==> config.mk <==
export PLATFORM = asap7
export DESIGN_NAME = month_year
export DESIGN_NICKNAME = d
export VERILOG_FILES = /design/src/rtl/clock_pkg.sv /design/src/rtl/leap_calc.sv /design/src/rtl/month_year.sv
export SDC_FILE = /design/constraint.sdc
export NUM_CORES = 1
export LEC_CHECK = 0
export BUFFER_PORTS_ARGS = -buffer_cell BUFx4_ASAP7_75t_R
export CAP_MARGIN = 20
export CORE_UTILIZATION = 30
export CORNER = BC
export CTS_CLUSTER_SIZE = 12
export DETAILED_ROUTE_END_ITERATION = 10
export PLACE_DENSITY = 0.58
export SLEW_MARGIN = 20
export SYNTH_ARGS = -nofsm -noshare
export SYNTH_HDL_FRONTEND = slang
export SYNTH_HIERARCHICAL = 1
export SYNTH_MINIMUM_KEEP_SIZE = 0
export SYNTH_SLANG_ARGS = --single-unit
==> constraint.sdc <==
# times in ps, capacitances in fF
create_clock -name clk_1Hz -period 340 [get_ports clk_1Hz]
set_clock_uncertainty 5 [all_clocks]
set_input_delay 51 -clock clk_1Hz [delete_from_list [all_inputs] [get_ports clk_1Hz]]
set_output_delay 51 -clock clk_1Hz [all_outputs]
set_load 1 [all_outputs]
==> src/rtl/clock_pkg.sv <==
// clock_pkg -- shared constants and types for the calendar month/year block.
//   SELECT_*_CODE : default select_item codes that put month / year into edit
//   MONTH_MAX     : last month of the year
//   YEAR_MAX      : last representable year before wrapping to 0
//   month_t/year_t: storage types for month (4 bit) and year (14 bit)
//   step_e        : pending edit step direction
package clock_pkg;

    typedef logic [3:0]  month_t;
    typedef logic [13:0] year_t;

    localparam logic [2:0] SELECT_MONTH_CODE = 3'b100;
    localparam logic [2:0] SELECT_YEAR_CODE  = 3'b101;

    localparam month_t MONTH_MAX = 4'd12;
    localparam year_t  YEAR_MAX  = 14'd9999;

    typedef enum logic [1:0] {
        STEP_NONE = 2'd0,
        STEP_UP   = 2'd1,
        STEP_DOWN = 2'd2
    } step_e;

endpackage

==> src/rtl/leap_calc.sv <==
// leap_calc -- Gregorian leap flag without a divider.
// Keeps year mod 4, mod 100 and mod 400 as residue registers that move in
// lock-step with the year register of the parent.
// Ports:
//   clk_1Hz : clock, rising edge
//   rst_n   : synchronous active-low reset, loads residues of YEAR_RST
//   inc     : year is being incremented by one this edge (no wrap)
//   dec     : year is being decremented by one this edge (no wrap)
//   load    : year is wrapping; year holds the new value (0 or YEAR_MAX)
//   year    : next year value, only inspected on load
//   leap    : leap flag for the current (registered) year
module leap_calc
    import clock_pkg::*;
#(
    parameter year_t YEAR_RST = 14'd2000
) (
    input  logic  clk_1Hz,
    input  logic  rst_n,
    input  logic  inc,
    input  logic  dec,
    input  logic  load,
    input  year_t year,
    output logic  leap
);

    // Residues of constants are folded at elaboration; no runtime divide.
    localparam logic [1:0] R4_RST   = 2'(YEAR_RST % 14'd4);
    localparam logic [6:0] R100_RST = 7'(YEAR_RST % 14'd100);
    localparam logic [8:0] R400_RST = 9'(YEAR_RST % 14'd400);
    localparam logic [1:0] R4_MAX   = 2'(YEAR_MAX % 14'd4);
    localparam logic [6:0] R100_MAX = 7'(YEAR_MAX % 14'd100);
    localparam logic [8:0] R400_MAX = 9'(YEAR_MAX % 14'd400);

    logic [1:0] r4_q;
    logic [6:0] r100_q;
    logic [8:0] r400_q;

    always_ff @(posedge clk_1Hz) begin
        if (!rst_n) begin
            r4_q   <= R4_RST;
            r100_q <= R100_RST;
            r400_q <= R400_RST;
        end else if (load) begin
            // Only the two wrap endpoints are ever loaded.
            if (year == '0) begin
                r4_q   <= '0;
                r100_q <= '0;
                r400_q <= '0;
            end else begin
                r4_q   <= R4_MAX;
                r100_q <= R100_MAX;
                r400_q <= R400_MAX;
            end
        end else if (inc) begin
            r4_q   <= r4_q + 2'd1;
            r100_q <= (r100_q == 7'd99)  ? 7'd0 : r100_q + 7'd1;
            r400_q <= (r400_q == 9'd399) ? 9'd0 : r400_q + 9'd1;
        end else if (dec) begin
            r4_q   <= r4_q - 2'd1;
            r100_q <= (r100_q == 7'd0) ? 7'd99  : r100_q - 7'd1;
            r400_q <= (r400_q == 9'd0) ? 9'd399 : r400_q - 9'd1;
        end
    end

    assign leap = (r4_q == 2'd0) && ((r100_q != 7'd0) || (r400_q == 9'd0));

endmodule

==> src/rtl/month_year.sv <==
// month_year -- month (1..12) and year (0..9999) counter with key editing.
// Counts on the upstream day carry, edits via up/down keys when select_item
// names the month or the year, and flags the 9999->0 rollover.
// Optional feature: define KEY_REPEAT_EN for auto-repeat of held edit keys.
// Ports:
//   clk_1Hz     : clock, rising edge
//   rst_n       : synchronous active-low reset
//   en_1        : count enable
//   carry_in    : day-rollover pulse
//   up, down    : synchronised edit keys (levels)
//   select_item : item under edit
//   month_bin   : registered month 1..12
//   year_bin    : registered year 0..9999
//   leap_year   : leap flag for year_bin
//   carry_out   : one-cycle pulse on count-driven 9999->0 rollover
module month_year
    import clock_pkg::*;
#(
    parameter logic [2:0]  SELECT_MONTH = SELECT_MONTH_CODE,
    parameter logic [2:0]  SELECT_YEAR  = SELECT_YEAR_CODE,
    parameter logic [13:0] YEAR_RST     = 14'd2000
) (
    input  logic        clk_1Hz,
    input  logic        rst_n,
    input  logic        en_1,
    input  logic        carry_in,
    input  logic        up,
    input  logic        down,
    input  logic [2:0]  select_item,
    output logic [3:0]  month_bin,
    output logic [13:0] year_bin,
    output logic        leap_year,
    output logic        carry_out
);

    month_t month_q, month_d;
    year_t  year_q,  year_d;
    logic   carry_q, carry_d;
    logic   up_q, down_q;
    step_e  step_q, step_d;
    logic   step_year_q, step_year_d;

    logic edit_month, edit_year, edit_mode;
    logic up_rise, dn_rise;
    logic req_up, req_dn;
    logic count;
    logic leap_inc, leap_dec, leap_load;

    assign edit_month = (select_item == SELECT_MONTH);
    assign edit_year  = (select_item == SELECT_YEAR);
    assign edit_mode  = edit_month || edit_year;
    assign up_rise    = up   && !up_q;
    assign dn_rise    = down && !down_q;
    assign count      = en_1 && carry_in && !edit_mode;

`ifdef KEY_REPEAT_EN
    logic [1:0] up_cnt_q, up_cnt_d, dn_cnt_q, dn_cnt_d;
    logic       up_arm_q, up_arm_d, dn_arm_q, dn_arm_d;
    logic [2:0] sel_q;
    logic       hold_ok, up_rep, dn_rep;

    // A key is armed by a rising edge accepted in edit mode; while it stays
    // held on the same item the counter saturates at 3 and, once it has
    // seen two held cycles, each further held cycle requests a step.
    always_comb begin
        hold_ok  = edit_mode && (select_item == sel_q);
        up_arm_d = 1'b0;
        up_cnt_d = '0;
        dn_arm_d = 1'b0;
        dn_cnt_d = '0;
        if (edit_mode && up_rise) begin
            up_arm_d = 1'b1;
        end else if (up && up_q && hold_ok && up_arm_q) begin
            up_arm_d = 1'b1;
            up_cnt_d = (up_cnt_q == 2'd3) ? 2'd3 : up_cnt_q + 2'd1;
        end
        if (edit_mode && dn_rise) begin
            dn_arm_d = 1'b1;
        end else if (down && down_q && hold_ok && dn_arm_q) begin
            dn_arm_d = 1'b1;
            dn_cnt_d = (dn_cnt_q == 2'd3) ? 2'd3 : dn_cnt_q + 2'd1;
        end
        up_rep = up   && up_q   && hold_ok && up_arm_q && up_cnt_q[1];
        dn_rep = down && down_q && hold_ok && dn_arm_q && dn_cnt_q[1];
    end

    always_ff @(posedge clk_1Hz) begin
        if (!rst_n) begin
            up_cnt_q <= '0;
            dn_cnt_q <= '0;
            up_arm_q <= 1'b0;
            dn_arm_q <= 1'b0;
            sel_q    <= '0;
        end else begin
            up_cnt_q <= up_cnt_d;
            dn_cnt_q <= dn_cnt_d;
            up_arm_q <= up_arm_d;
            dn_arm_q <= dn_arm_d;
            sel_q    <= select_item;
        end
    end

    assign req_up = (edit_mode && up_rise) || up_rep;
    assign req_dn = (edit_mode && dn_rise) || dn_rep;
`else
    assign req_up = edit_mode && up_rise;
    assign req_dn = edit_mode && dn_rise;
`endif

    always_comb begin
        step_d      = STEP_NONE;
        step_year_d = edit_year;
        if (req_up && !req_dn) begin
            step_d = STEP_UP;
        end else if (req_dn && !req_up) begin
            step_d = STEP_DOWN;
        end

        month_d   = month_q;
        year_d    = year_q;
        carry_d   = 1'b0;
        leap_inc  = 1'b0;
        leap_dec  = 1'b0;
        leap_load = 1'b0;

        // A pending edit step wins over a coincident count step.
        if (step_q != STEP_NONE) begin
            if (step_year_q) begin
                if (step_q == STEP_UP) begin
                    if (year_q == YEAR_MAX) begin
                        year_d    = '0;
                        leap_load = 1'b1;
                    end else begin
                        year_d   = year_q + 14'd1;
                        leap_inc = 1'b1;
                    end
                end else begin
                    if (year_q == '0) begin
                        year_d    = YEAR_MAX;
                        leap_load = 1'b1;
                    end else begin
                        year_d   = year_q - 14'd1;
                        leap_dec = 1'b1;
                    end
                end
            end else begin
                if (step_q == STEP_UP) begin
                    month_d = (month_q == MONTH_MAX) ? 4'd1 : month_q + 4'd1;
                end else begin
                    month_d = (month_q == 4'd1) ? MONTH_MAX : month_q - 4'd1;
                end
            end
        end else if (count) begin
            if (month_q == MONTH_MAX) begin
                month_d = 4'd1;
                if (year_q == YEAR_MAX) begin
                    year_d    = '0;
                    leap_load = 1'b1;
                    carry_d   = 1'b1;
                end else begin
                    year_d   = year_q + 14'd1;
                    leap_inc = 1'b1;
                end
            end else begin
                month_d = month_q + 4'd1;
            end
        end
    end

    always_ff @(posedge clk_1Hz) begin
        if (!rst_n) begin
            month_q     <= 4'd1;
            year_q      <= YEAR_RST;
            carry_q     <= 1'b0;
            up_q        <= 1'b0;
            down_q      <= 1'b0;
            step_q      <= STEP_NONE;
            step_year_q <= 1'b0;
        end else begin
            month_q     <= month_d;
            year_q      <= year_d;
            carry_q     <= carry_d;
            up_q        <= up;
            down_q      <= down;
            step_q      <= step_d;
            step_year_q <= step_year_d;
        end
    end

    leap_calc #(
        .YEAR_RST (YEAR_RST)
    ) u_leap (
        .clk_1Hz (clk_1Hz),
        .rst_n   (rst_n),
        .inc     (leap_inc),
        .dec     (leap_dec),
        .load    (leap_load),
        .year    (year_d),
        .leap    (leap_year)
    );

    assign month_bin = month_q;
    assign year_bin  = year_q;
    assign carry_out = carry_q;

endmodule

==> asap7_excerpts/config.mk <==
# Excerpt of asap7/config.mk
# The design's config.mk overrides what is set with ?=.
export DONT_USE_CELLS          = *x1p*_ASAP7* *xp*_ASAP7*
export DONT_USE_CELLS          += SDF* ICG*
export IO_PLACER_H             ?= M4
export IO_PLACER_V             ?= M5
export MIN_ROUTING_LAYER       ?= M2
export MIN_CLK_ROUTING_LAYER   ?= M4
export MAX_ROUTING_LAYER       ?= M7
==> asap7_excerpts/tech.lef <==
# Excerpt of asap7/lef/asap7_tech_1x_201209.lef
LAYER M2
  TYPE ROUTING ;
  DIRECTION HORIZONTAL ;
  WIDTH 0.018 ;
  PITCH 0.045 0.036 ;
END M2
LAYER M3
  TYPE ROUTING ;
  DIRECTION VERTICAL ;
  PITCH 0.036 ;
  WIDTH 0.018 ;
END M3
LAYER M4
  TYPE ROUTING ;
  DIRECTION HORIZONTAL ;
  PITCH 0.048 ;
  WIDTH 0.024 ;
END M4
LAYER M5
  TYPE ROUTING ;
  DIRECTION VERTICAL ;
  PITCH 0.048 ;
  WIDTH 0.024 ;
END M5
LAYER M6
  TYPE ROUTING ;
  DIRECTION HORIZONTAL ;
  PITCH 0.064 ;
  WIDTH 0.032 ;
END M6
LAYER M7
  TYPE ROUTING ;
  DIRECTION VERTICAL ;
  PITCH 0.064 ;
  WIDTH 0.032 ;
  TYPE ROUTING ;
  DIRECTION VERTICAL ;
END M7
# Excerpt of asap7/lef/asap7sc7p5t_28_R_1x_220121a.lef
SITE asap7sc7p5t
  CLASS CORE ;
  SIZE 0.054 BY 0.270 ;
END asap7sc7p5t
==> asap7_excerpts/setRC.tcl <==
# Excerpt of asap7/setRC.tcl
# kohm/um and fF/um, for estimates until the routed wires are extracted.
set_layer_rc -layer M2 -resistance 4.62311E-02 -capacitance 1.84542E-01
set_layer_rc -layer M3 -resistance 3.63251E-02 -capacitance 1.53955E-01
set_layer_rc -layer M4 -resistance 2.03083E-02 -capacitance 1.89434E-01
set_layer_rc -layer M5 -resistance 1.93005E-02 -capacitance 1.71593E-01
set_layer_rc -layer M6 -resistance 1.18619E-02 -capacitance 1.76146E-01
set_layer_rc -layer M7 -resistance 1.25311E-02 -capacitance 1.47030E-01
set_wire_rc -signal -resistance 3.23151E-02 -capacitance 1.73323E-01
set_wire_rc -clock -resistance 5.13971E-02 -capacitance 1.44549E-01
==> asap7_excerpts/cells.lib <==
/* Parts of the Liberty data used for synthesis and timing (excerpt, values as in the source).
   Cells: for some kinds of gate, the type with the most instances after synthesis of the first run.
   Some cells of the worst setup path after synthesis of the first run are included. Some of that
   path's arcs have their delay table, with only the index points near the path's slews and loads.
   Where several tables fit an arc's edges, the slowest sets its delay; tables that set no delay on
   this path are left out. The other tables are samples, cut to their first index points. All files
   have the units and conditions of the first. Other cells, attributes and tables are omitted. */
/* asap7/lib/NLDM/asap7sc7p5t_AO_RVT_FF_nldm_211120.lib.gz */
library (asap7sc7p5t_AO_RVT_FF_nldm_211120) {
  delay_model : table_lookup;
  capacitive_load_unit (1,ff);
  leakage_power_unit : "1pW";
  time_unit : "1ps";
  voltage_unit : "1V";
  nom_temperature : 0;
  nom_voltage : 0.77;
  operating_conditions (PVT_0P77V_0C) {
    process : 1;
    temperature : 0;
    voltage : 0.77;
  }
  lu_table_template (delay_template_7x7_x1) {
    variable_1 : input_net_transition;
    variable_2 : total_output_net_capacitance;
  }
  cell (AO21x1_ASAP7_75t_R) {
    area : 0.08748;
    leakage_power () {
      value : 82.0151;
    }
    pin (Y) {
      direction : output;
      function : "(A1 * A2) + (B)";
    }
    pin (A1) {
      direction : input;
      capacitance : 0.620008;
    }
    pin (A2) {
      direction : input;
      capacitance : 0.634173;
    }
    pin (B) {
      direction : input;
      capacitance : 0.634463;
    }
  }
  cell (AO32x1_ASAP7_75t_R) {
    area : 0.11664;
    pin (Y) {
      direction : output;
      function : "(A1 * A2 * A3) + (B1 * B2)";
      timing () {
        related_pin : "B1";
        timing_sense : positive_unate;
        timing_type : combinational;
        when : "(A1 * A2 * !A3 * B2)";
        cell_fall (delay_template_7x7_x1) {
          index_1 ("10, 20");
          index_2 ("0.72, 1.44");
          values ( \
            "21.7358, 24.1981", \
            "24.8288, 27.2882" \
          );
        }
      }
    }
    pin (A1) {
      direction : input;
      capacitance : 0.555933;
    }
    pin (A2) {
      direction : input;
      capacitance : 0.469737;
    }
    pin (A3) {
      direction : input;
      capacitance : 0.517448;
    }
    pin (B1) {
      direction : input;
      capacitance : 0.485909;
    }
    pin (B2) {
      direction : input;
      capacitance : 0.443089;
    }
  }
}
/* asap7/lib/NLDM/asap7sc7p5t_INVBUF_RVT_FF_nldm_220122.lib.gz */
library (asap7sc7p5t_INVBUF_RVT_FF_nldm_211120) {
  lu_table_template (delay_template_7x7_x1) {
    variable_1 : input_net_transition;
    variable_2 : total_output_net_capacitance;
  }
  cell (BUFx2_ASAP7_75t_R) {
    area : 0.0729;
    pin (Y) {
      direction : output;
      function : "A";
      timing () {
        related_pin : "A";
        timing_sense : positive_unate;
        timing_type : combinational;
        cell_fall (delay_template_7x7_x1) {
          index_1 ("5, 10");
          index_2 ("2.88, 5.76, 11.52");
          values ( \
            "15.6055, 19.421, 26.363", \
            "17.2451, 21.0313, 27.9712" \
          );
        }
      }
    }
    pin (A) {
      direction : input;
      capacitance : 0.577042;
    }
  }
  cell (INVx1_ASAP7_75t_R) {
    area : 0.04374;
    leakage_power () {
      value : 32.6162;
    }
    pin (Y) {
      direction : output;
      function : "!A";
    }
    pin (A) {
      direction : input;
      capacitance : 0.683716;
    }
  }
}
/* asap7/lib/NLDM/asap7sc7p5t_SIMPLE_RVT_FF_nldm_211120.lib.gz */
library (asap7sc7p5t_SIMPLE_RVT_FF_nldm_250407) {
  lu_table_template (delay_template_7x7) {
    variable_1 : input_net_transition;
    variable_2 : total_output_net_capacitance;
  }
  cell (AND4x1_ASAP7_75t_R) {
    area : 0.10206;
    pin (Y) {
      direction : output;
      function : "(A * B * C * D)";
      timing () {
        related_pin : "B";
        timing_sense : positive_unate;
        timing_type : combinational;
        cell_rise (delay_template_7x7) {
          index_1 ("5, 10, 20");
          index_2 ("0.72, 1.44");
          values ( \
            "20.3351, 23.2283", \
            "21.2481, 24.134", \
            "23.2168, 26.0965" \
          );
        }
      }
    }
    pin (A) {
      direction : input;
      capacitance : 0.65759;
    }
    pin (B) {
      direction : input;
      capacitance : 0.613859;
    }
    pin (C) {
      direction : input;
      capacitance : 0.612111;
    }
    pin (D) {
      direction : input;
      capacitance : 0.630056;
    }
  }
  cell (NAND2x1_ASAP7_75t_R) {
    area : 0.08748;
    cell_leakage_power : 73.0228;
    leakage_power () {
      value : 73.0228;
    }
    pin (Y) {
      direction : output;
      function : "(!A) + (!B)";
    }
    pin (A) {
      direction : input;
      capacitance : 1.07898;
    }
    pin (B) {
      direction : input;
      capacitance : 1.08055;
    }
  }
  cell (NOR2x2_ASAP7_75t_R) {
    area : 0.1458;
    pin (Y) {
      direction : output;
      function : "(!A * !B)";
      timing () {
        related_pin : "B";
        timing_sense : negative_unate;
        timing_type : combinational;
        cell_fall (delay_template_7x7) {
          index_1 ("20, 40, 80");
          index_2 ("1.44, 2.88, 5.76, 11.52");
          values ( \
            "8.93499, 11.553, 15.7468, 22.679", \
            "11.2469, 14.6501, 20.1329, 28.7236", \
            "14.3224, 18.793, 26.023, 37.358" \
          );
        }
      }
    }
    pin (A) {
      direction : input;
      capacitance : 2.10831;
    }
    pin (B) {
      direction : input;
      capacitance : 2.22658;
    }
  }
}
/* asap7/lib/NLDM/asap7sc7p5t_SEQ_RVT_FF_nldm_220123.lib */
library (asap7sc7p5t_SEQ_RVT_FF_nldm_220123) {
  power_lut_template (passive_power_template_7x1) {
    variable_1 : input_transition_time;
  }
  cell (DFFHQNx1_ASAP7_75t_R) {
    area : 0.2916;
    leakage_power () {
      value : 150.698;
    }
    pin (QN) {
      direction : output;
      function : "IQN";
    }
    pin (CLK) {
      direction : input;
      capacitance : 0.52201;
      internal_power () {
        when : "(!D * !QN)";
        fall_power (passive_power_template_7x1) {
          index_1 ("5, 10");
          values ( \
            "0.729938, 0.724046" \
          );
        }
      }
    }
    pin (D) {
      direction : input;
      capacitance : 0.62135;
    }
    ff (IQN,IQNN) {
      clocked_on : "CLK";
      next_state : "!D";
    }
  }
}
== Use of the excerpt's cells after synthesis of the first run ==
{| class="wikitable"
|+ Cells by type
! cell type !! number !! total area (µm²)
|-
| INVx1 || 47 || 2.056
|-
| DFFHQNx1 || 42 || 12.247
|-
| AO21x1 || 40 || 3.499
|-
| NAND2x1 || 29 || 2.537
|-
| BUFx2 || 24 || 1.750
|-
| AO32x1 || 16 || 1.866
|-
| AND4x1 || 12 || 1.225
|-
| NOR2x2 || 1 || 0.146
|-
| other types (32) || 240 || 26.608
|-
| all cells || 451 || 51.934
|}

== Cell delays on the worst setup path before layout of the first run ==
Ideal clock, no wire load.

* Path kind: reg2reg
* Clock arrival at the launching flip-flop: 0.0 ps

{| class="wikitable"
|+ Arc by arc
! cell type !! arc !! edges !! input slew (ps) !! fanout !! load capacitance (fF) !! cell delay (ps)
|-
| DFFHQNx1 || CLK -> QN || rise -> rise || 0.0 || 1 || 1.33 || 35.1
|-
| BUFx6f || A -> Y || rise -> rise || 16.7 || 9 || 6.30 || 16.4
|-
| AND4x1 || B -> Y || rise -> rise || 9.9 || 1 || 0.58 || 20.7
|-
| BUFx2 || A -> Y || rise -> rise || 9.9 || 9 || 7.53 || 23.2
|-
| AND5x2 || B -> Y || rise -> rise || 25.2 || 4 || 5.15 || 35.4
|-
| NOR2x2 || B -> Y || rise -> fall || 23.4 || 9 || 5.26 || 15.7
|-
| AO32x1 || B1 -> Y || fall -> fall || 19.9 || 1 || 0.64 || 24.5
|-
| AO21x2 || B -> Y || fall -> fall || 8.6 || 2 || 1.21 || 18.6
|-
| OR4x1 || D -> Y || fall -> fall || 7.6 || 1 || 0.56 || 25.3
|-
| OR5x1 || E -> Y || fall -> fall || 9.1 || 1 || 0.65 || 31.9
|-
| OA21x2 || A2 -> Y || fall -> fall || 10.9 || 3 || 1.72 || 19.1
|-
| BUFx2 || A -> Y || fall -> fall || 8.8 || 10 || 7.08 || 22.2
|-
| AO21x1 || B -> Y || fall -> fall || 20.5 || 1 || 0.57 || 17.8
|-
| OA211x2 || A2 -> Y || fall -> fall || 6.7 || 1 || 0.62 || 21.1
|}

* Data arrival time: 326.9 ps
* Required time: 324.9 ps
* Slack: -1.9 ps

==> out/summary.md, run 1 <==
At the end of routability-driven placement, the weighted congestion stood at 0.5478. Data arrives at the worst endpoint at 372 ps. The share of synthesized flip-flops with an asynchronous set or reset came out at 0.

After clock tree synthesis, the flow added hold-fix buffers numbering 0. The run gives 451 um as the M2 layer wirelength in the final routing. TritonCTS built the clock tree. In this run, synthesis produced a sequential element count of 42. The routed design uses 106 um of M4 wire.

After layout, the minimum clock period comes to 333.9 ps. In this run the clock root is driven by a BUFx4. The routed design has 1177 um of wire. The average wire per cell in the routed design works out to 2.012 um.

The synthesized cell area is 51.93 um^2. For the count of maximum capacitance violations, the log shows 0. The number of endpoints failing setup at the final stage was 0.

The boundary pin count was 29; the global-route wire length before repair was 1902 um. Counting every sink on the clock net gives 42. The hold slack was 17.22 ps; the iteration count of the initial detailed-routing pass was 4. Initial standard-cell utilization of the core: 0.3054. Of all nets on the critical path, the largest fanout is 7. The flow ran to the end, and the final reports show no timing, DRC or antenna violations. Adding up every negative setup slack in the final design gives 0 ps. The final worst-path cycle share was 0.9821; the total number of nets in the final design was 497. Via count of the routed design: 4307. The worst setup path is captured at a flip-flop.

Relative max-transition margin: 0.7924. Summed over all nets, the half-perimeter wirelength after detailed placement is 905.5 um. Setup repair after global routing left no endpoint under its margin. The number of buffers added by the clock tree synthesis step was 5; the core occupancy in the finished layout was 0.3460.

0 antenna diodes ended up in the layout. At the pin with the least slew margin, the transition time is 66.42 ps. Number of global-route vias before repair: 3978. The global-route usage over all layers was 0.06325; the placement row count was 48. STA classifies the critical path startpoint as a flip-flop.

Most heavily used metal layer in global routing: M2. The pin count of the biggest net entering global routing was 36; the slack of the worst reg-to-reg path was 6 ps. The area growth from synthesis to layout is 13.31%.

The H-tree was split into 2 levels. Top flip-flop cell by instance count after synthesis: DFFHQNx1. The number of buffers added on ports came out at 28. Once the clock tree was built, the setup fixing pass inserted 0 buffers. The number of pins exceeding their max-slew limit in the final report was 0; the x dimension of the die was 15.16 um. The cell count after synthesis came out at 451. The run gives 460 as the total nets after synthesis. For this block, the initial DRC count from the detailed router was 157. For the peak supply drop, the log shows 2.106 mV. The part of the Yosys area used for sequential elements is 0.2358, and the total of warnings raised by yosys is 33. The type of the worst setup path is flip-flop to flip-flop. The floorplan step defined a die boundary enclosing 229.7 um^2.

The die is 15.16 um tall. The worst hold-check path type was primary input to flip-flop. The tools report the number of nets with antenna violations after routing as 0.

The clock input transition at the sequential cells of the worst setup and hold paths came out at 19 ps. The number of buffers on the longest clock path came out at 2. The core region is 170.1 um^2.

The library cell used most frequently in the layout, excluding fill and tap cells, is INVx1. The required time at the worst-slack endpoint is 378 ps, and the DRC violations left is 0. The number of instances resized during post-cts repair was 0. The library cells used most frequently in the layout, excluding fill and tap cells, are INVx1, DFFHQNx1, AO21x1, BUFx3, BUFx4. The fraction of M3 tracks used by global routing was 0.1333; the routed wire length on M3 was 603 um. The run gives 0.01863 as the global routing usage on M4. The logs give 44.61 nW for the leakage power and 40 for the number of different library cells in the post-synthesis netlist. Using the TritonRoute via totals, the vias-per-cell ratio works out to 7.362. The fraction of layout instances using a drive strength above 1 came out at 0.3640. For the worst-skew pair, the clock arrives at the later sink with an insertion delay of 44 ps.

The logs give 0.1407 for the routing usage on M2 and 0 for the number of failing hold endpoints at the final stage. The synthesized area per cell was 0.1152 um^2; the total congestion overflow was 0. The power per unit of standard cell area is 6197 nW/um^2. The maximum clock frequency was 2995 MHz.
power breakdown:
part	internal [mW]	switching, mW
registers	0.188	0.00231
logic	0.0208	0.0198
clock network	0.0660	0.0674
total	0.275	0.0895
worst max-delay path, cell delays in order, from the launching register on:
cell	delay (ps)
DFFHQNx1	47
AND4x1	41
AND3x1	28
XNOR2x2	27
AO32x1	26
OAI21x1	10
OAI21x1	11
OR4x1	24
OR5x1	32
OA21x2	21
BUFx3	18
AO21x1	17
OA211x2	21
sequential cells by signal, summed over array words and instances (netlist names):
signal / flops
month_bin: 4
year_bin: 14
up_q: 1
step_q: 2
u_leap/r4_q: 2
carry_out: 1
step_year_q: 1
u_leap/r400_q: 9
u_leap/r100_q: 7
down_q: 1
Yosys cell counts, types with 2 or more instances:
cell type  count  area share
INVx1         47       0.040
DFFHQNx1      42        0.24
AO21x1        40       0.067
NAND2x1       29       0.049
AND2x2        25       0.042
BUFx2         24       0.034
AND3x1        21       0.035
NOR2x1        20       0.034
OA21x2        19       0.037
OR3x1         18       0.030
AO32x1        16       0.036
XNOR2x2       16       0.049
OA211x2       15       0.034
OR4x1         15       0.029
OR2x2         14       0.024
AND4x1        12       0.024
OAI21x1       10       0.022
AOI21x1        8       0.018
OR5x1          8       0.018
BUFx3          7       0.012
AND5x1         5       0.011
AO221x1        5       0.014
BUFx6f         5       0.014
NAND3x1        5       0.015
AOI211x1       4       0.013
XOR2x2         4       0.012
AND2x4         2      0.0056
AO21x2         2      0.0039
AO221x2        2      0.0062
cells by family (layout without fill, tap and decap cells):
family / after synthesis / count (layout) / synth area share
and+or+nand+nor: 177 / 177 / 0.3287
AOI/OAI and AO/OA: 126 / 126 / 0.2678
buffers and inverters: 85 / 123 / 0.1025
DFF: 42 / 42 / 0.2358
xor gates and xnor gates: 21 / 21 / 0.06513
through the flow:
stage	power [mW]	instances	area (um^2)	setup slack [ps]
3_5_place_dp	0.2387	577	57.91	6.301
4_1_cts	0.3665	585	58.84	8.983
5_1_grt	0.3750	585	58.84	1.480
6_report	0.3647	585	58.84	6.095
2_1_floorplan	0.2275	451	51.95	0.4614
3_3_place_gp	0.2382	577	57.91	9.858
final timing paths:
| kind | start | endpoint | depth (start not counted) |
|---|---|---|---|
| hold reg to reg | down_q$_SDFF_PN0_ | step_q[1]$_SDFF_PP0_ | 1 |
| setup / recovery | year_bin[3]$_SDFF_PN0_ | u_leap/r400_q[1]$_SDFFE_PN0P_ | 12 |
| setup reg to reg | year_bin[3]$_SDFF_PN0_ | u_leap/r400_q[1]$_SDFFE_PN0P_ | 12 |
| hold / removal | down | step_q[1]$_SDFF_PP0_ | 2 |
area by class of cell:
cell class                      instances  area (um^2)
Tap cell                               96        2.799
Multi-Input combinational cell        324        34.37
Clock buffer                            8       0.9331
Timing Repair Buffer                   67        6.386
Inverter                               48        2.114
Fill cell                             817        111.2
Sequential cell                        42        12.25
metal layers:
layer	share of wire	vias up
M5	0.014	0
M4	0.090	19
M1	-	1679
M2	0.38	2370
M3	0.51	239
M6	0	0
M7	0	-
(Power assumes the default switching activity.)
==> run 2, diff against run 1 <==
--- a/config.mk
+++ b/config.mk
@@ -7,6 +7,7 @@
 export LEC_CHECK = 0
 export BUFFER_PORTS_ARGS = -buffer_cell BUFx4_ASAP7_75t_R
 export CAP_MARGIN = 20
+export CORE_ASPECT_RATIO = 2
 export CORE_UTILIZATION = 30
 export CORNER = BC
 export CTS_CLUSTER_SIZE = 12
==> run 2 against run 1 <==
Final cell count rose by 7.0%. Non-clock buffer count increased by 1. Worst setup slack improved by 5.3 ps. Flip-flop and latch count did not move. Largest cell class unchanged. Worst hold slack improved by 1.1 ps. Critical path type unchanged.
==> out/summary.md, run 2 (same netlist as run 1, synthesis figures left out) <==
The number of pins exceeding their max-slew limit in the final report came out at 0. The tools report the number of diodes added for antenna fixing as 0. The count of nets left with antenna violations once routing finished came out at 0. In this run the critical register-to-register path is launched from year_bin[0]$_SDFF_PN0_. The run finished with clean final reports. Measured along the x axis, the die boundary spans 11.30 um. The number of buffers added on ports came out at 28.

The number of global-route vias before repair is 4124. The floorplan has 68 rows. The routed wire length on M3 was 783 um; the final setup TNS was 0 ps.

The total overflow left after global routing is 0. The number of setup buffers added after CTS is 0. The library cells used most frequently in the layout, excluding fill and tap cells, are INVx1, DFFHQNx1, AO21x1, BUFx3, BUFx4. Leaving out fill and tap cells, the most frequent cell in the layout is INVx1. At the end of routability-driven placement, the weighted congestion stood at 0.5725. The area of the multi-input gates was 34.37 um^2; the count of maximum capacitance violations was 0.

Setup repair after global routing left no endpoint under its margin. From synthesis to final layout, the design area changed by 15.95%. The maximum cell stage delay along the critical path was 46 ps. The die height is 20.61 um, and the number of instances resized during post-cts repair is 0. The overall power after layout is 375.3 uW. The tools report the number of buffers on the longest clock path as 2. Subtracting the final worst setup slack from the clock period gives 328.6 ps. The worst hold-check path type is primary input to flip-flop.

The logs give 0 for the number of failing hold endpoints at the final stage and 1023 um for the post-DP HPWL. Counting instances, the worst hold path has a depth of 2. For hold timing, the worst endpoint is step_q[0]$_SDFF_PN0_. Broken down by cell family, the worst path's largest delay share belongs to simple AND/OR/NAND/NOR gates. The tools report the count of hold buffers inserted by post-cts repair as 0. Average wire per cell in the routed design: 2.002 um.

After clock tree synthesis, the clock-pin slew on the worst setup and hold paths is 19 ps. Timing would allow up to 3044 MHz. The power per unit of standard cell area was 6233 nW/um^2; the level count of the clock H-tree was 2.

The tools report the later-pin clock latency in the skew report as 43 ps. The total area inside the core boundary comes to 169.5 um^2. The logs give 0.3552 for the core occupancy in the finished layout and 12.25 um^2 for the area used by sequential logic in the layout. The summed area of non-filler cells in the final layout was 60.22 um^2. Data arrives at the worst endpoint at 366 ps.

Highest fanout seen on the critical path: 9. The analysis attributes to cell leakage a power of 44.74 nW. The capture point of the worst reg-to-reg path is u_leap/r400_q[7]$_SDFFE_PN0P_. Initial standard-cell utilization of the core: 0.3063. Entering global routing, the biggest net connects 36 pins. The critical path goes through BUFx6f, OR5x1, OR5x1, AO32x1, AO221x2, OR4x1, OR3x1, OA21x2, BUFx3, AO221x1, OA21x2. The total placed instance area was 59.17 um^2; the fraction of layout instances using a drive strength above 1 was 0.3653. For the worst slack at placement, the log shows 11.02 ps.

IR analysis of the VDD net gives a maximum drop of 3.054 mV. TritonCTS built the clock tree. For this run, design rule violations remaining after detail routing come to 0.

The detailed router used layers up to and including M5. In the final design database the tool counted 498 nets. For the M4 routed wirelength, the log shows 60 um. The number of clock buffers added by TritonCTS is 5. Counting cells, the worst reg-to-reg path comes to 11. For the number of endpoints failing setup at the final stage, the log shows 0. 29 I/O pins were placed. For this block, the via count after detailed routing is 4163.

The final worst-path cycle share is 0.9664. Critical path capture point type: a flip-flop. The iteration count of the initial detailed-routing pass is 3, and the global-route wire length before repair is 1987 um. The required time at the worst-slack endpoint came out at 377 ps. The worst-case setup margin in the final layout is 11.43 ps. The pin slew with the least headroom to its limit is 66.35 ps.

The clock net in this run drives a total of 42 sinks. By startpoint and endpoint, the worst setup path is classified as flip-flop to flip-flop. Across all register-to-register paths, the minimum setup slack is 11 ps.

Using the TritonRoute via totals, the vias-per-cell ratio works out to 6.650. The relative max-transition margin came out at 0.7927. The worst-path cell with the longest stage delay was OR5x1.

For this block, wires on M2 add up to 366 um. After detailed routing, the total wire length is 1253 um. The filler cell count in the final layout came out at 833.

The tree is rooted in a BUFx4. Critical path startpoint category: a flip-flop. The die covers 232.9 um^2. The run gives 127 as the number of design-rule violations left by the first detailed-router iteration.

The startpoint identified for the worst hold timing path is up. The count of buffering cells on the critical path with inverters included is 2, and the flip-flop count of the largest register after layout is 14. The tools report the global-route usage over all layers as 0.06665.
run 2: cell count changes in the layout (fill, tap and decap cells not counted):
cell    before  now
BUFx4f       1    0
BUFx3       37   38
BUFx12       1    2
BUFx2        1    0
INVx3        0    1
run 2: worst max-delay path by stage:
stage	start	end	slack [ps]	cells after the start
after floorplan	year_bin[4]$_SDFF_PN1_	u_leap/r400_q[1]$_SDFFE_PN0P_	0.5	12
after global placement	year_bin[3]$_SDFF_PN0_	u_leap/r400_q[3]$_SDFFE_PN0P_	12	13
after detailed placement	year_bin[0]$_SDFF_PN0_	u_leap/r400_q[1]$_SDFFE_PN0P_	11	11
after CTS	year_bin[0]$_SDFF_PN0_	u_leap/r400_q[7]$_SDFFE_PN0P_	15	11
after global routing	year_bin[0]$_SDFF_PN0_	u_leap/r400_q[7]$_SDFFE_PN0P_	5	11
final	year_bin[0]$_SDFF_PN0_	u_leap/r400_q[7]$_SDFFE_PN0P_	11	11
run 2: power by group:
group          switching (mW)  total (mW)  leakage [nW]  internal [mW]
Combinational          0.0200      0.0410          37.2         0.0209
Sequential            0.00224       0.191          6.63          0.188
Clock                  0.0673       0.144         0.886         0.0765
run 2: layout make-up:
class	count	share of cell area
Sequential cell	42	0.2034
Timing Repair Buffer	68	0.1075
Inverter	48	0.03511
Clock inverter	1	0.001211
Multi-Input combinational cell	324	0.5707
Clock buffer	7	0.01622
Tap cell	136	0.06586
run 2: routing by layer:
metal	vias up	track usage
M3	158	0.1724
M6	0	0
M4	30	0.01326
M7	-	0
M5	0	0.01916
M1	1681	-
M2	2294	0.1084
run 2: worst register-to-register path, delay by kind of cell (launching register included):
| family | cells | stage delay (ps) |
|---|---|---|
| compound gates | 5 | 112 |
| buf+inv | 2 | 37 |
| flops | 1 | 43 |
| simple gates | 4 | 131 |
run 2: through the flow:
stage | hold slack, ps | cells
floorplan | 32.16 | 451
global placement | 32.86 | 618
detailed placement | 34.05 | 618
CTS | 17.61 | 626
global route | 17.13 | 626
finish | 18.34 | 626
==> run 3, diff against run 2 <==
--- a/config.mk
+++ b/config.mk
@@ -5,6 +5,8 @@
 export SDC_FILE = /design/constraint.sdc
 export NUM_CORES = 1
 export LEC_CHECK = 0
+export ABC_AREA = 1
+export ABC_CLOCK_PERIOD_IN_PS = 340
 export BUFFER_PORTS_ARGS = -buffer_cell BUFx4_ASAP7_75t_R
 export CAP_MARGIN = 20
 export CORE_ASPECT_RATIO = 2
==> run 3 against run 2 <==
Register-to-register slack improved by 12 ps. Largest power group unchanged. Worst setup slack gained 12 ps. Critical path type unchanged. Synthesized cell count is 18% higher. Final cell count is 12% higher. First-iteration DRC count shrank 57%. Combinational power is 87% higher. Design area up 13%.
==> out/summary.md, run 3 <==
The flow ran to the end, and the final reports show no timing, DRC or antenna violations. The register with the most flip-flops in the layout has 14 of them. The logs give 0 for the number of nets with antenna violations after routing and 4334 for the number of global-route vias before repair. Number of buffers added on ports: 28. The netlist uses 33 different library cells.

The count of maximum capacitance violations came out at 0. STA classifies the critical path endpoint as a flip-flop. The maximum clock frequency was 3158 MHz; the M4 routed wirelength was 53 um.

The share of synthesized flip-flops with an asynchronous set or reset is 0. First element of the critical path: year_bin[0]$_SDFF_PN0_. Clock input transition at the sequential cells of the worst setup and hold paths: 19 ps.

Post-CTS repair changed the size of 0 cells. The tools report the leakage power as 46.89 nW. The worst-case IR drop observed on VDD is 2.510 mV.

The fraction of layout instances using a drive strength above 1 was 0.2919; the count of hold buffers inserted by post-cts repair was 0. Buffers added to address setup during post-CTS repair amount to 0. The area growth from synthesis to final layout is 10.95%. The die covers 269.8 um^2. The via count of the routed design came out at 4192.

Shortest clock period the worst path allows after layout: 316.7 ps. The worst register-to-register path begins at year_bin[0]$_SDFF_PN0_. The pin count of the biggest net entering global routing was 19.

Worst hold-check path type: primary input to flip-flop. The first global-routing pass estimated 2187 um of wire. Summed area of non-filler cells in the final layout: 68.25 um^2. In the synthesized netlist, the number of instances is 530. In the detailed route, the total length drawn on M3 is 899 um.

The cell taking the most area after synthesis is DFFHQNx1. The tools report the last weighted congestion value of the routability-driven placer as 0.5773. The synthesized area per cell was 0.1161 um^2. After the last flow step, the layout net total stands at 564. For the pin with the worst max-slew slack, the measured transition is 140.2 ps. TritonCTS built the clock tree. The number of failing hold endpoints at the final stage is 0. Summing all multi-input logic gate instances after layout gives 43.64 um^2.

The top flip-flop cell by instance count after synthesis was DFFHQNx1. The hold path startpoint is select_item[0]. By count the netlist is led by NOR2x1, NAND2x1, AOI21x1, INVx1, DFFHQNx1.

Setup repair after global routing left no endpoint under its margin. For this block, wires on M2 add up to 398 um. In this run the worst path has a maximum fanout of 15. The worst setup path is of the flip-flop to flip-flop kind. The number of pins exceeding their max-slew limit in the final report is 0. The floorplan has 74 rows. The number of register bits inferred by synthesis was 42; the total congestion overflow was 0. Number of buffers added by the clock tree synthesis step: 5. Clock tree synthesis selected as its root buffer the cell BUFx4.

The routed design has 1380 um of wire. Fill cells in the final layout number 1001. After legalization and detailed placement, the total HPWL measured 1161 um.

The longest clock path from root to sink contains 2 buffers. The die height was 22.25 um; the relative max-transition margin was 0.5617. In the post-synthesis netlist, the cell with the most instances is NOR2x1.

Pin placement for this block handled 29 I/O pins. The number of design-rule violations left by the first detailed-router iteration was 54. Leaving out fill and tap cells, the most frequent cells in the layout are NOR2x1, NAND2x1, AOI21x1, INVx1, DFFHQNx1. The total of warnings raised by yosys is 33, and the power per unit of standard cell area is 6098 nW/um^2. Portion of synthesized cell area occupied by the leading cell type: 0.1991.

After synthesis, the cell types taking the most area are DFFHQNx1, AOI21x1, NOR2x1, NAND2x1, OAI21x1. For the part of the Yosys area used for sequential elements, the log shows 0.1991. The clock tree synthesis step divided the H-tree into 2 levels. Measured along the x axis, the die boundary spans 12.13 um.

After detailed placement, the total cell area comes to 67.27 um^2. The run gives 3 as the iteration count of the initial detailed-routing pass. The area of the core is 201.8 um^2, and the DRC violations left is 0.

The number of diodes added for antenna fixing was 0. The worst setup path is launched from a flip-flop. The final setup TNS is 0 ps.

Final worst-path cycle share: 0.9313. The global-route usage over all layers was 0.06441. Dividing the detail-routed wire length by the instance count gives 1.963 um. The synthesized netlist occupies a cell area of 61.51 um^2. The tools report the number of endpoints failing setup at the final stage as 0. The run gives 0.3383 as the core occupancy in the finished layout. The initial standard-cell utilization of the core is 0.3049, and the required time at the worst-slack endpoint is 376 ps.

When the netlist entered floorplanning its net count stood at 539. The tools report the later-pin clock latency in the skew report as 45 ps. Total power for the finished layout comes to 416.2 uW. Number of sinks on the clock net: 42. Most common library cell in the layout ignoring fill and taps: NOR2x1.

Registers take 12.25 um^2. The detail-routed via count per cell works out to 5.963. For the worst setup path, the data arrival time is 352 ps.
[run 3: cell types whose count changed after synthesis, moves of 18 or more]
cell and delta:
NAND2x2 +18, OR3x1 -18, BUFx2 -21, OAI21x1 +25, NOR2x1 +48, NAND2x1 +29, AOI21x1 +45
[run 3: per-layer routing]
| layer | vias to the layer above | global-route usage | share of wire |
|---|---|---|---|
| M7 | - | 0 | 0 |
| M1 | 1751 | - | - |
| M5 | 0 | 0.01670 | 0.020 |
| M2 | 2309 | 0.09967 | 0.29 |
| M4 | 21 | 0.01234 | 0.038 |
| M3 | 111 | 0.1731 | 0.65 |
| M6 | 0 | 0 | 0 |
[run 3: final cells by class]
cell class,count,area share
clock buffer,7,0.01431
inverter,67,0.04678
multi-input combinational,400,0.6394
sequential,42,0.1794
tap,148,0.06323
timing repair buffer,39,0.05683
[run 3: cell families after synthesis]
logic type,Yosys count,share of synthesized area
AO/OA/AOI/OAI,145,0.2595
XOR/XNOR,21,0.05499
buffers and inverters,88,0.09149
flip-flops,42,0.1991
AND/OR/NAND/NOR,234,0.3949
[run 3: metrics by stage]
stage / instances / hold WS [ps] / setup slack (ps)
2_1_floorplan: 530 / 34.21 / 48.64
3_3_place_gp: 696 / 35.68 / 23.07
3_5_place_dp: 696 / 36.04 / 21.96
4_1_cts: 703 / 13.73 / 24.87
5_1_grt: 703 / 13.14 / 12.32
6_report: 703 / 15.66 / 23.34
[run 3: final timing paths]
path / endpoint / slack (ps) / depth (start not counted)
max: u_leap/r400_q[7]$_SDFFE_PN0P_ / 23 / 12
min: step_year_q$_SDFF_PN0_ / 16 / 2
max reg2reg: u_leap/r400_q[7]$_SDFFE_PN0P_ / 23 / 12
min reg2reg: step_q[1]$_SDFF_PP0_ / 36 / 1
[run 3: report_power, final]
| part | internal (mW) | switching (mW) |
|---|---|---|
| combinational | 0.0346 | 0.0420 |
| sequential | 0.191 | 0.00657 |
| clock | 0.0750 | 0.0674 |
[run 3: critical path: stages, from the launching register on]
cell and delay (ps):
DFFHQNx1 55, NAND2x2 22, NOR2x2 21, NAND2x2 19
INVx3 9, AOI21x1 24, INVx4 15, AO32x1 31
NOR2x2 15, AND2x4 26, NOR2x2 28, NAND3x1 24
AOI21x1 10
